[config.mk]
export PLATFORM = ihp-sg13g2
export DESIGN_NAME = instr_fetch_unit_flat
export DESIGN_NICKNAME = d
export VERILOG_FILES = /design/src/rtl/fetch_pkg.sv /design/src/rtl/fetch_if.sv /design/src/rtl/fetch_fifo.sv /design/src/rtl/instr_fetch_unit.sv /design/src/flat_wrapper.sv
export SDC_FILE = /design/constraint.sdc
export NUM_CORES = 1
export LEC_CHECK = 0
export ABC_AREA = 0
export ABC_CLOCK_PERIOD_IN_PS = 4200
export BUFFER_PORTS_ARGS = -buffer_cell sg13g2_buf_2
export CORE_ASPECT_RATIO = 0.75
export CORE_MARGIN = 22
export CORE_UTILIZATION = 30
export DETAILED_ROUTE_END_ITERATION = 8
export PLACE_DENSITY_LB_ADDON = 0.05
export SLEW_MARGIN = 20
export SYNTH_ARGS = -nofsm -noshare
export SYNTH_HDL_FRONTEND = slang
export SYNTH_SLANG_ARGS = --single-unit
[constraint.sdc]
create_clock -name clk -period 4.2 [get_ports clk]
set_input_delay 1.05 -clock clk [delete_from_list [all_inputs] [get_ports clk]]
set_output_delay 1.05 -clock clk [all_outputs]
set_load 0.02 [all_outputs]
[src/rtl/fetch_pkg.sv]
// Shared types and constants for the instruction fetch slice.
package fetch_pkg;

  localparam int unsigned WORD_BYTES = 4;

  // One prefetched word together with the byte address it came from.
  typedef struct packed {
    logic [31:0] pc;
    logic [31:0] instr;
  } fetch_entry_t;

  // Clears the byte-offset bits so every fetch address is word aligned.
  function automatic logic [31:0] word_align(input logic [31:0] addr);
    return {addr[31:2], 2'b00};
  endfunction

endpackage

[src/rtl/fetch_if.sv]
// Fetch-side bus bundle: ROM address/data, redirect request and the decode handshake.
interface fetch_if;

  logic [31:0] imem_addr;
  logic [31:0] imem_instr;
  logic        redirect;
  logic [31:0] redirect_pc;
  logic        out_valid;
  logic        out_ready;
  logic [31:0] out_instr;
  logic [31:0] out_pc;

  // The fetch unit drives the ROM address and the decode-facing outputs.
  modport master (
    output imem_addr,
    input  imem_instr,
    input  redirect,
    input  redirect_pc,
    output out_valid,
    input  out_ready,
    output out_instr,
    output out_pc
  );

  // ROM, execute and decode side of the same bundle.
  modport slave (
    input  imem_addr,
    output imem_instr,
    output redirect,
    output redirect_pc,
    input  out_valid,
    output out_ready,
    input  out_instr,
    input  out_pc
  );

endinterface

[src/rtl/fetch_fifo.sv]
// Small synchronous FIFO of fetch entries; flush takes priority over enqueue.
// A push into a full FIFO is accepted when a pop happens in the same cycle.
module fetch_fifo
  import fetch_pkg::*;
#(
  parameter int unsigned DEPTH = 2
) (
  input  logic         clk,
  input  logic         reset,
  input  logic         enq,
  input  logic         deq,
  input  logic         flush,
  input  fetch_entry_t wdata,
  output logic         full,
  output logic         empty,
  output fetch_entry_t head
);

  localparam int unsigned AW = (DEPTH > 1) ? $clog2(DEPTH) : 1;

  fetch_entry_t        mem_q [DEPTH];
  logic [AW-1:0]       rd_ptr_q;
  logic [AW-1:0]       wr_ptr_q;
  logic [AW:0]         count_q;
  logic                do_enq;
  logic                do_deq;

  assign empty  = (count_q == '0);
  assign full   = (count_q == (AW+1)'(DEPTH));
  assign do_deq = deq & ~empty;
  assign do_enq = enq & (~full | do_deq);
  assign head   = mem_q[rd_ptr_q];

  // Pointer and occupancy bookkeeping; pointers wrap naturally since DEPTH is a power of 2.
  always_ff @(posedge clk or posedge reset) begin
    if (reset) begin
      rd_ptr_q <= '0;
      wr_ptr_q <= '0;
      count_q  <= '0;
    end else if (flush) begin
      rd_ptr_q <= '0;
      wr_ptr_q <= '0;
      count_q  <= '0;
    end else begin
      if (do_enq) wr_ptr_q <= wr_ptr_q + AW'(1);
      if (do_deq) rd_ptr_q <= rd_ptr_q + AW'(1);
      count_q <= count_q + (AW+1)'(do_enq) - (AW+1)'(do_deq);
    end
  end

  // Entry storage; a write into the slot being popped is safe because the pop reads before the edge.
  always_ff @(posedge clk or posedge reset) begin
    if (reset) begin
      for (int i = 0; i < int'(DEPTH); i++) begin
        mem_q[i] <= '0;
      end
    end else if (do_enq && !flush) begin
      mem_q[wr_ptr_q] <= wdata;
    end
  end

endmodule

[src/rtl/instr_fetch_unit.sv]
// Instruction fetch unit: owns the fetch PC, reads the combinational ROM, buffers
// {pc, instr} pairs and hands them to decode over valid/ready. Redirects flush the buffer.
module instr_fetch_unit
  import fetch_pkg::*;
#(
  parameter int unsigned DEPTH      = 2,
  parameter logic [31:0] RESET_PC   = 32'h0,
  parameter int unsigned IMEM_WORDS = 64
) (
  input  logic         clk,
  input  logic         reset,
  fetch_if.master      bus,
  output logic [31:0]  fetch_count
);

  // Byte-address mask that keeps the PC inside the ROM window.
  localparam logic [31:0] PC_MASK = 32'(IMEM_WORDS * WORD_BYTES) - 32'd1;

  logic [31:0]  fetch_pc_q, fetch_pc_d;
  logic [31:0]  fetch_count_q, fetch_count_d;
  logic         fifo_full;
  logic         fifo_empty;
  logic         deq;
  logic         enq;
  fetch_entry_t head;
  fetch_entry_t new_entry;

  assign bus.imem_addr = fetch_pc_q;
  assign deq           = ~fifo_empty & bus.out_ready;
  // Redirect suppresses the push; a full buffer only takes a word when the head leaves.
  assign enq           = ~bus.redirect & (~fifo_full | deq);
  assign new_entry     = '{pc: fetch_pc_q, instr: bus.imem_instr};

  fetch_fifo #(
    .DEPTH (DEPTH)
  ) u_fifo (
    .clk   (clk),
    .reset (reset),
    .enq   (enq),
    .deq   (deq),
    .flush (bus.redirect),
    .wdata (new_entry),
    .full  (fifo_full),
    .empty (fifo_empty),
    .head  (head)
  );

  // Next fetch PC and perf counter: redirect wins, otherwise advance only on a push.
  always_comb begin
    fetch_pc_d    = fetch_pc_q;
    fetch_count_d = fetch_count_q;
    if (bus.redirect) begin
      fetch_pc_d = word_align(bus.redirect_pc) & PC_MASK;
    end else if (enq) begin
      fetch_pc_d    = (fetch_pc_q + 32'(WORD_BYTES)) & PC_MASK;
      fetch_count_d = fetch_count_q + 32'd1;
    end
  end

  // PC and counter registers.
  always_ff @(posedge clk or posedge reset) begin
    if (reset) begin
      fetch_pc_q    <= RESET_PC & PC_MASK;
      fetch_count_q <= '0;
    end else begin
      fetch_pc_q    <= fetch_pc_d;
      fetch_count_q <= fetch_count_d;
    end
  end

  // Decode-facing outputs read as zero whenever nothing is valid.
  always_comb begin
    bus.out_valid = ~fifo_empty;
    bus.out_pc    = '0;
    bus.out_instr = '0;
    if (!fifo_empty) begin
      bus.out_pc    = head.pc;
      bus.out_instr = head.instr;
    end
  end

  assign fetch_count = fetch_count_q;

endmodule

[src/flat_wrapper.sv]
// flat-port wrapper written by rule: the top's interface ports become plain ports
module instr_fetch_unit_flat import fetch_pkg::*;
#(
  parameter int unsigned DEPTH      = 2,
  parameter logic [31:0] RESET_PC   = 32'h0,
  parameter int unsigned IMEM_WORDS = 64
)
  (clk, reset, fetch_count, bus_imem_addr, bus_imem_instr, bus_redirect, bus_redirect_pc, bus_out_valid, bus_out_ready, bus_out_instr, bus_out_pc);
  fetch_if bus_i ();
  input  logic clk;
  input  logic reset;
  output logic [31:0] fetch_count;
  output wire logic [$bits(bus_i.imem_addr)-1:0] bus_imem_addr;
  input wire logic [$bits(bus_i.imem_instr)-1:0] bus_imem_instr;
  input wire logic [$bits(bus_i.redirect)-1:0] bus_redirect;
  input wire logic [$bits(bus_i.redirect_pc)-1:0] bus_redirect_pc;
  output wire logic [$bits(bus_i.out_valid)-1:0] bus_out_valid;
  input wire logic [$bits(bus_i.out_ready)-1:0] bus_out_ready;
  output wire logic [$bits(bus_i.out_instr)-1:0] bus_out_instr;
  output wire logic [$bits(bus_i.out_pc)-1:0] bus_out_pc;
  assign bus_imem_addr = bus_i.imem_addr;
  assign bus_i.imem_instr = bus_imem_instr;
  assign bus_i.redirect = bus_redirect;
  assign bus_i.redirect_pc = bus_redirect_pc;
  assign bus_out_valid = bus_i.out_valid;
  assign bus_i.out_ready = bus_out_ready;
  assign bus_out_instr = bus_i.out_instr;
  assign bus_out_pc = bus_i.out_pc;
  instr_fetch_unit #(.DEPTH(DEPTH), .RESET_PC(RESET_PC), .IMEM_WORDS(IMEM_WORDS)) u_core (.clk(clk), .reset(reset), .bus(bus_i), .fetch_count(fetch_count));
endmodule
==> results of run 1 <==
## per-stage QoR
| stage | hold WS [ns] | setup WS [ns] | std cells | utilization [%] |
|---|---|---|---|---|
| 2_1_floorplan | 0.299 | 0.920 | 559 | - |
| 3_3_place_gp | 0.271 | 1.40 | 646 | 34.4 |
| 3_5_place_dp | 0.279 | 1.38 | 646 | 34.4 |
| 4_1_cts | 0.286 | 1.31 | 705 | 39.2 |
| 5_1_grt | 0.294 | 1.20 | 705 | 39.2 |
| 6_report | 0.278 | 1.45 | 705 | 39.2 |
## path summary, 6_finish.rpt
| kind | startpoint | endpoint | slack (ns) | depth (start not counted) |
|---|---|---|---|---|
| setup / recovery | u_core.u_fifo.count_q[0] | bus_out_instr[14] | 1.45 | 6 |
| hold reg to reg | u_core.fetch_count[31] | u_core.fetch_count[31] | 0.28 | 1 |
| hold / removal | u_core.fetch_count[31] | u_core.fetch_count[31] | 0.28 | 1 |
| min in group asynchronous | reset | u_core.fetch_count[24] | 1.06 | 2 |
| setup reg to reg | u_core.u_fifo.count_q[1] | u_core.u_fifo.mem_q[78] | 2.36 | 6 |
| max in group asynchronous | reset | u_core.u_fifo.mem_q[84] | 2.20 | 6 |
## sequential cells by signal (all words and copies together), names as in the netlist
signal and cells:
u_core.u_fifo.count_q 2, u_core.fetch_count 32, u_core.u_fifo.rd_ptr_q 1, u_core.u_fifo.mem_q 76
u_core.bus.imem_addr 6, u_core.u_fifo.wr_ptr_q 1
## placed cells by master (no fill, tap or decap), types with 7 or more instances in the layout
cell      count
buf_2       120
nand3_1      11
dfrbpq_1    118
inv_1        13
nor2_1        7
buf_8        33
xor2_1       10
nand4_1       9
nand2b_1     38
buf_1        47
mux2_1       76
buf_16       16
a21oi_1      40
tielo        52
nand2_1      60
xnor2_1      31
## layout make-up
| type | count | share of cell area (%) |
|---|---|---|
| inverters | 3 | 0.127 |
| clock buffers | 49 | 11.7 |
| multi-input cells | 306 | 28.6 |
| clock inverters | 10 | 0.424 |
| tie cells | 52 | 2.94 |
| repair buffers | 167 | 11.1 |
| flip-flops and latches | 118 | 45.1 |
## power by group
group / switching, uW / total, uW / internal, uW
Sequential: 89.9 / 1880 / 1790
Clock: 436 / 1570 / 1130
Combinational: 248 / 478 / 230
Total: 774 / 3930 / 3150
## critical path: cells and delay by family, from the launching register on
family / cells / cell delay [ns]
simple gates: 1 / 0.29
compound gates: 1 / 0.08
buf+inv: 4 / 0.78
flops: 1 / 0.18
## kinds of logic (layout without fill, tap and decap cells)
| family | Yosys count | after routing | share of synthesized area [%] |
|---|---|---|---|
| muxes | 76 | 76 | 13.7 |
| DFF | 118 | 118 | 57.4 |
| AOI/OAI and AO/OA | 47 | 47 | 4.27 |
| buffers and inverters | 83 | 229 | 6.19 |
| xor gates and xnor gates | 41 | 41 | 5.90 |
| and+or+nand+nor | 142 | 142 | 12.5 |
| other | 1 | 52 | 0.0720 |
## metal layers
layer	up-vias	GRT usage [%]
Metal1	2088	-
Metal2	1751	12.7
Metal3	4	9.80
Metal4	0	0
Metal5	-	0
==> reports/results.tsv, run 1 <==
metric	value	unit
route.metal3.wl	10.2	mm
fin_crit_sh	65.6	%
wl_per_cell	30.7	um
synth_top_cell_area_share	57.4	%
power_density	306	nW/um^2
netlist_area	10100	sq um
final-seq-area	5780	sq um
fillers	2031	
portBuffers	118	
hpwl	16.7	mm
diodes	0	
syn_area_per_cell	19.8	sq um
leakage	1.33	uW
cts.clk_slew.worst_paths	0.02	ns
grt_max_degree	17	
synth-warning-count	1	
synth_top_area_cell	dfrbpq_1	
fanout_violations	1	
tapCellCount	0	
cts_sinks	118	
slew_headroom	81.8	%
layout_min_cycle_time	2.75	ns
multi_input_area	3670	sq um
rows	41	
final_antenna_net_count	0	
slowest_delay	0.29	ns
synth_ff_type	dfrbpq_1	
fin_area	12800	sq um
synth-seq-area-share	57.4	%
slowest_stage	nor2_1	
cts_tree	done	
grt_pass1_vias	4401	
cts_resized	0	
drt_iter0_drc	93	
core	32700	sq um
hold_buffers	0	
crit_fanout	8	
ioPinCount	197	
rsz0062_at_grt	no	
fmax	363	MHz
place_area	11300	sq um
clockBufferDepth	3	
drv_cap	0	
status	finished, violations left	
synth_seq_cells	118	
crit_path_start_kind	flip-flop	
routabilityCongestion	0.539	
ys_types	26	
overflow	0	
path_cells	nor2_1 > buf_1 > buf_1 > buf_1 > a21oi_1 > buf_2	
yosys-top-cells-area	dfrbpq_1, mux2_1, buf_1	
synth_most_common_cell	dfrbpq_1	
route.metal4.wl	10	um
violations	max-fanout violations	
finalWirelength	21.6	mm
clk_latency	0.36	ns
dieArea	51800	sq um
crit_required	3.15	ns
drc	0	
worstSetupEndpointType	output port	
worstPathArrival	1.70	ns
setup_viol	0	
antenna_found_initial	0	
grt_pass1_wl	32.4	mm
timing_worst_slew_pin_value	0.457	ns
die_y	203	um
finClkSkew	0.00367	ns
cts_setup_buffers	0	
htreeDepth	5	
vdd_drop_max	4.44	mV
start_util	30.8	%
top_layer	Metal4	
total_power	3930	uW
hold_viol_final	0	
synth_common_cells	dfrbpq_1, mux2_1, buf_1, nand2_1, a21oi_1	
drv_slew	0	
syn_to_final_growth	27.3	%
cts_buffers	49	
nets	765	
wl_metal2	11.4	mm
num_vias	3843	
syn_inst	508	
vias_per_cell	5.45	
die_x	256	um
worst-setup-path-type	flip-flop to output port	
finalSetupTns	0	ns
crit_top_cell	buf_1	
drive_gt1_share	24.7	%
drt_pre_antenna_iters	4	
hold_path_class	flip-flop to flip-flop	
cts-root-buf	buf_8	
grt_usage	5.56	%
No activity file was read; power rests on OpenSTA's default activity.
==> inputs of run 2 (changes only) <==
--- a/config.mk
+++ b/config.mk
@@ -6,7 +6,7 @@
 export NUM_CORES = 1
 export LEC_CHECK = 0
 export ABC_AREA = 0
-export ABC_CLOCK_PERIOD_IN_PS = 4200
+export ABC_CLOCK_PERIOD_IN_PS = 2370
 export BUFFER_PORTS_ARGS = -buffer_cell sg13g2_buf_2
 export CORE_ASPECT_RATIO = 0.75
 export CORE_MARGIN = 22
==> constraint.sdc (replaced) <==
create_clock -name clk -period 2.37 [get_ports clk]
set_input_delay 0.5925 -clock clk [delete_from_list [all_inputs] [get_ports clk]]
set_output_delay 0.5925 -clock clk [all_outputs]
set_load 0.02 [all_outputs]
==> run 2 against run 1 <==
Effect of this change: the flow still finishes with violations (max-fanout violations); combinational power is 80% higher; count of clock-buffer cells in the layout stayed put; register-to-register slack worse by 1.6 ns; highest routed layer unchanged.
==> reports/results.tsv, run 2 (synthesis results as in run 1) <==
metric	value	unit	change
worst-setup-path-type	flip-flop to output port		
multi_input_area	3670	sq um	unchanged
die_y	203	um	unchanged
fillers	2034		+0.15%
routabilityCongestion	0.530		-1.5%
drt_pre_antenna_iters	4		unchanged
path_cells	nor2_1 > buf_2 > buf_2 > a21oi_1 > buf_2		
worstSetupEndpointType	output port		
final_common_cell	buf_2		
clk_latency	0.36	ns	about the same
slowest_delay	0.28	ns	about the same
p_int	5590	uW	+77%
worstPathArrival	1.40	ns	-0.30 ns
drt_iter0_drc	105		+13%
fanout_violations	1		unchanged
cts_tree	done		
vdd_drop_max	5.37	mV	+21%
setup_viol	0		unchanged
clockBufferDepth	3		unchanged
layout_common_cells	buf_2, dfrbpq_1, mux2_1		
sequentialPowerShare	47.7	%	-0.2 points
regMostFlops	u_core.u_fifo.mem_q		
slowest_stage	nor2_1		
finalSetupTns	0	ns	unchanged
core	32700	sq um	unchanged
violations	max-fanout violations		
rows	41		unchanged
leakage	1.33	uW	-0.49%
cts-root-buf	buf_8		
r2r_start	u_core.fetch_count[5]		
wl_per_cell	31.2	um	+1.8%
swShare	19.8	%	+0.056 points
drive_gt1_share	25.8	%	+1.1 points
grt_max_degree	17		unchanged
antenna_found_initial	0		unchanged
r2r_setup_slack	0.73	ns	-1.63 ns
timing_worst_slew_pin_value	0.376	ns	-0.0809 ns
clkPwrFrac	39.9	%	about the same
hold_viol_final	0		unchanged
nets	769		+0.52%
drv_cap	0		unchanged
portBuffers	118		unchanged
syn_to_final_growth	27.8	%	
die_x	256	um	unchanged
final_antenna_net_count	0		unchanged
hold_path_class	flip-flop to flip-flop		
finalWirelength	22.1	mm	+2.4%
vias_per_cell	5.41		-0.75%
diodes	0		unchanged
cts_sinks	118		unchanged
start_util	30.8	%	unchanged
grt_usage	5.69	%	+0.12 points
crit_required	1.78	ns	-1.37 ns
reg2regPathDepth	5		-1
finClkSkew	0.00441	ns	+0.000743 ns
drv_slew	0		unchanged
tapCellCount	0		unchanged
crit_fanout	8		unchanged
r2r-end	u_core.fetch_count[31]		
power_density	541	nW/um^2	+77%
rsz0062_at_grt	no		
cts_setup_buffers	0		unchanged
cts_buffers	49		unchanged
p_comb_share	12.3	%	about the same
fin_area	12900	sq um	+0.44%
cts_resized	0		unchanged
hold_buffers	0		unchanged
endpoint	bus_out_instr[14]		
slew_headroom	85.0	%	+3.2 points
hpwl	17.1	mm	+2.4%
grt_pass1_vias	4348		-1.2%
drc	0		unchanged
final_core_util	39.4	%	+0.17 points
htreeDepth	5		unchanged
num_vias	3836		-0.18%
layout_min_cycle_time	1.99	ns	
dieArea	51800	sq um	unchanged
fin_crit_sh	84.1	%	
grt_pass1_wl	33.0	mm	+1.9%
overflow	0		unchanged
power_switching	1380	uW	+78%
place_area	11300	sq um	+0.50%
status	finished, violations left		
fmax	502	MHz	
ioPinCount	197		unchanged
crit_top_cell	buf_2		
crit_path_start_kind	flip-flop		
crit_start	u_core.u_fifo.count_q[1]		
cts.clk_slew.worst_paths	0.02	ns	about the same
final-seq-area	5780	sq um	unchanged
largest_reg_flops	76		unchanged
[run 2: cell count changes in the layout (fill, tap and decap cells not counted), sizes merged]
cell	before	now
buf	216	220
[run 2: how the worst min path moves through the flow]
stage,end,slack (ns),cells after the start,start
after floorplan,u_core.u_fifo.mem_q[100],0.30,1,u_core.u_fifo.mem_q[100]
after global placement,u_core.fetch_count[31],0.27,1,u_core.fetch_count[31]
after detailed placement,u_core.fetch_count[31],0.27,1,u_core.fetch_count[31]
after CTS,u_core.fetch_count[31],0.28,1,u_core.fetch_count[31]
after global routing,u_core.fetch_count[31],0.30,1,u_core.fetch_count[31]
final,u_core.fetch_count[31],0.27,1,u_core.fetch_count[31]
[run 2: power groups by stage]
stage / logic [uW] / registers, uW / clock network [uW]
2_1_floorplan: 564 / 3340 / 0
3_3_place_gp: 866 / 3350 / 0
3_5_place_dp: 871 / 3350 / 0
4_1_cts: 879 / 3330 / 2820
5_1_grt: 951 / 3360 / 2940
6_report: 861 / 3330 / 2780
[run 2: routing by layer]
metal | wire (um) | global-route usage (%) | vias to the layer above | part of all wire [%]
Metal5 | 0 | 0 | - | 0
Metal4 | 40 | 0 | 0 | 0.18
Metal3 | 10400 | 10.0 | 9 | 47
Metal2 | 11700 | 13.0 | 1733 | 53
Metal1 | - | - | 2094 | -
[run 2: per-stage QoR]
stage,hold WS [ns],power [uW],setup slack [ns],cells
after global placement,0.270,4210,0.457,650
after CTS,0.280,7040,0.278,709
after detailed placement,0.273,4220,0.446,650
after floorplan,0.299,3900,0.535,559
after global routing,0.304,7250,0.187,709
final,0.275,6970,0.378,709
[run 2: worst max-delay path: cells and delay by family, from the launching register on]
family,cells,cell delay [ns]
flops,1,0.19
compound gates,1,0.07
buf+inv,3,0.51
simple gates,1,0.28
[run 2: final cells by class]
cell class,count,share of cell area [%]
Clock buffer,49,11.7
Clock inverter,10,0.422
Sequential cell,118,44.9
Multi-Input combinational cell,306,28.5
Timing Repair Buffer,171,11.5
Inverter,3,0.141
Tie cell,52,2.93
==> inputs of run 3 (changes only) <==
--- a/config.mk
+++ b/config.mk
@@ -5,8 +5,8 @@
 export SDC_FILE = /design/constraint.sdc
 export NUM_CORES = 1
 export LEC_CHECK = 0
-export ABC_AREA = 0
-export ABC_CLOCK_PERIOD_IN_PS = 2370
+export ABC_AREA = 1
+export ABC_CLOCK_PERIOD_IN_PS = 1900
 export BUFFER_PORTS_ARGS = -buffer_cell sg13g2_buf_2
 export CORE_ASPECT_RATIO = 0.75
 export CORE_MARGIN = 22
==> constraint.sdc (replaced) <==
create_clock -name clk -period 1.9 [get_ports clk]
set_input_delay 0.475 -clock clk [delete_from_list [all_inputs] [get_ports clk]]
set_output_delay 0.475 -clock clk [all_outputs]
set_load 0.02 [all_outputs]
==> run 3 against run 2 <==
Effect of this change: synthesized cell count grew 31%; clock power rose by 26%; wire length grew 6.8%; clock skew is 0.00058 ns higher; area after synthesis is 1.3% higher; count of clock-buffer cells in the layout unchanged; largest cell class unchanged; critical endpoint is now bus_out_instr[27]; utilization increased by 0.30 points; the run still ends with max-fanout violations unresolved.
==> reports/results.tsv, run 3 <==
metric	value	unit	change
status	finished, violations left		
violations	max-fanout violations		
fin_crit_sh	92.2	%	
layout_common_cells	buf_2, o21ai_1, dfrbpq_1		
final_common_cell	buf_2		
clockBufferDepth	3		unchanged
use_metal3	10.6	%	+0.58 points
hold_path_class	flip-flop to flip-flop		
tapCellCount	0		unchanged
grt_pass1_wl	35.4	mm	+7.4%
timing_worst_slew_pin_value	0.296	ns	-0.0803 ns
synth-warning-count	1		unchanged
overflow	0		unchanged
crit_required	1.42	ns	-0.36 ns
portBuffers	118		unchanged
fanout_violations	1		unchanged
nets	965		+25%
routabilityCongestion	0.572		+7.8%
rows	42		+2.4%
fillers	2201		+8.2%
syn_area_per_cell	15.3	sq um	-23%
clk_latency	0.37	ns	about the same
multi_input_area	3230	sq um	-12%
grt_max_degree	17		unchanged
busiest_layer	Metal2		
hpwl	18.3	mm	+6.7%
worstSetupEndpointType	output port		
drt_pre_antenna_iters	4		unchanged
slew_headroom	88.2	%	+3.2 points
cts_buffers	49		unchanged
finClkSkew	0.00500	ns	+0.000584 ns
regMostFlops	u_core.u_fifo.mem_q		
cts.clk_slew.worst_paths	0.02	ns	about the same
drc	0		unchanged
drv_slew	0		unchanged
dieArea	52400	sq um	+1.0%
syn_inst	666		+31%
fmax	571	MHz	
finalSetupTns	0	ns	unchanged
diodes	0		unchanged
finalWirelength	23.7	mm	+6.8%
setup_viol	0		unchanged
htreeDepth	5		unchanged
final_antenna_net_count	0		unchanged
total_power	8540	uW	+23%
hold_buffers	0		unchanged
place_ws	0.0454	ns	-0.401 ns
core	33800	sq um	+3.1%
fin_ws	0.149	ns	-0.229 ns
netlist_area	10200	sq um	+1.3%
crit_path_start_kind	flip-flop		
syn_to_final_growth	31.2	%	
yosys-top-cells-area	dfrbpq_1, o21ai_1, nand2_1		
power_density	638	nW/um^2	+18%
final_core_util	39.7	%	+0.30 points
worstPathArrival	1.28	ns	-0.12 ns
finalNonFillerCells	905		+28%
cts_tree	done		
die_x	257	um	+0.52%
synth_common_cells	o21ai_1, dfrbpq_1, inv_1, nand2_1, buf_1		
drive_gt1_share	22.8	%	-3.0 points
ioPinCount	197		unchanged
die_y	204	um	+0.49%
synth_seq_cells	118		unchanged
antenna_found_initial	0		unchanged
metal4_usage	0	%	unchanged
final-seq-area	5790	sq um	+0.13%
layout_min_cycle_time	1.75	ns	
start_util	30.2	%	-0.56 points
synth_top_area_cell	dfrbpq_1		
num_vias	4744		+24%
rsz0062_at_grt	no		
grt_usage	5.91	%	+0.23 points
wl_per_cell	26.1	um	-16%
synth_most_common_cell	o21ai_1		
grt_pass1_vias	5117		+18%
worst-setup-path-type	flip-flop to output port		
drv_cap	0		unchanged
grtUsagemetal2	13.3	%	+0.27 points
vdd_drop_max	13.3	mV	+150%
leakage	1.34	uW	+1.2%
cts-root-buf	buf_8		
synth-seq-area-share	56.6	%	-0.71 points
largest_reg_flops	76		unchanged
synth_top_cell_area_share	56.6	%	-0.71 points
drt_iter0_drc	144		+37%
ys_types	19		-27%
synth_ff_type	dfrbpq_1		
crit_fanout	8		unchanged
cts_sinks	118		unchanged
hold_viol_final	0		unchanged
vias_per_cell	5.24		-3.1%
place_inst	836		+29%
==> run 3: cell types whose count changed after synthesis, sizes merged, moves of 4 or more <==
cell    change
a21oi       +4
a22oi       +4
and4        -7
buf         +5
inv       +102
mux2       -76
nand2      +47
nand2b     -38
nor2       +13
nor3       +12
o21ai     +114
xnor2       -8
xor2        -5
==> run 3: routing by layer <==
metal / share of wire, % / vias to the layer above / routed length (um)
Metal1: - / 2575 / -
Metal2: 52 / 2147 / 12300
Metal3: 48 / 22 / 11300
Metal4: 0.29 / 0 / 68
Metal5: 0 / - / 0
==> run 3: stage by stage <==
stage	instance area (sq um)	hold WS, ns
finish	13400	0.284
global route	13400	0.280
CTS	13300	0.279
detailed placement	11700	0.281
global placement	11700	0.273
floorplan	10600	0.268
==> run 3: layout make-up <==
| cell class | count | area share, % |
|---|---|---|
| Clock buffer | 49 | 11.2 |
| Clock inverter | 10 | 0.406 |
| Inverter | 105 | 4.29 |
| Multi-Input combinational cell | 357 | 24.1 |
| Sequential cell | 118 | 43.2 |
| Tie cell | 52 | 2.82 |
| Timing Repair Buffer | 214 | 13.9 |
==> run 3: kinds of logic after synthesis <==
family	after synthesis	share of synthesized area (%)
buffers and inverters	190	11.6
AO/OA/AOI/OAI	168	15.0
AND/OR/NAND/NOR	161	12.7
flip-flops	118	56.6
XOR/XNOR	28	3.98
other	1	0.0711
==> run 3: worst max-delay path, stage by stage (launching register included) <==
cell,delay [ns]
dfrbpq_1,0.19
nor2_1,0.06
inv_2,0.09
buf_2,0.12
buf_2,0.14
o21ai_1,0.06
a21oi_1,0.11
buf_2,0.13
==> run 3: final timing paths <==
kind                                                from                      end  slack, ns  cells past startpoint
worst max-delay path            u_core.u_fifo.count_q[0]        bus_out_instr[27]       0.15                      7
worst min-delay path             u_core.u_fifo.mem_q[20]  u_core.u_fifo.mem_q[20]       0.28                      2
worst max register to register     u_core.fetch_count[1]   u_core.fetch_count[20]       0.18                     12
worst min register to register   u_core.u_fifo.mem_q[20]  u_core.u_fifo.mem_q[20]       0.28                      2
max in group asynchronous                          reset  u_core.u_fifo.mem_q[79]       1.01                      4
min in group asynchronous                          reset  u_core.u_fifo.mem_q[90]       0.52                      3
==> run 3: timing repair <==
item,CTS,global route
setup buffers,0,10
gates cloned,0,0
pin swaps,0,7
endpoints found under the setup margin,6,34
resized for setup,1,8
==> run 3: power by group <==
part	switching [uW]	internal, uW	total, uW
sequential	156	3880	4040
combinational	627	371	998
clock	995	2510	3500
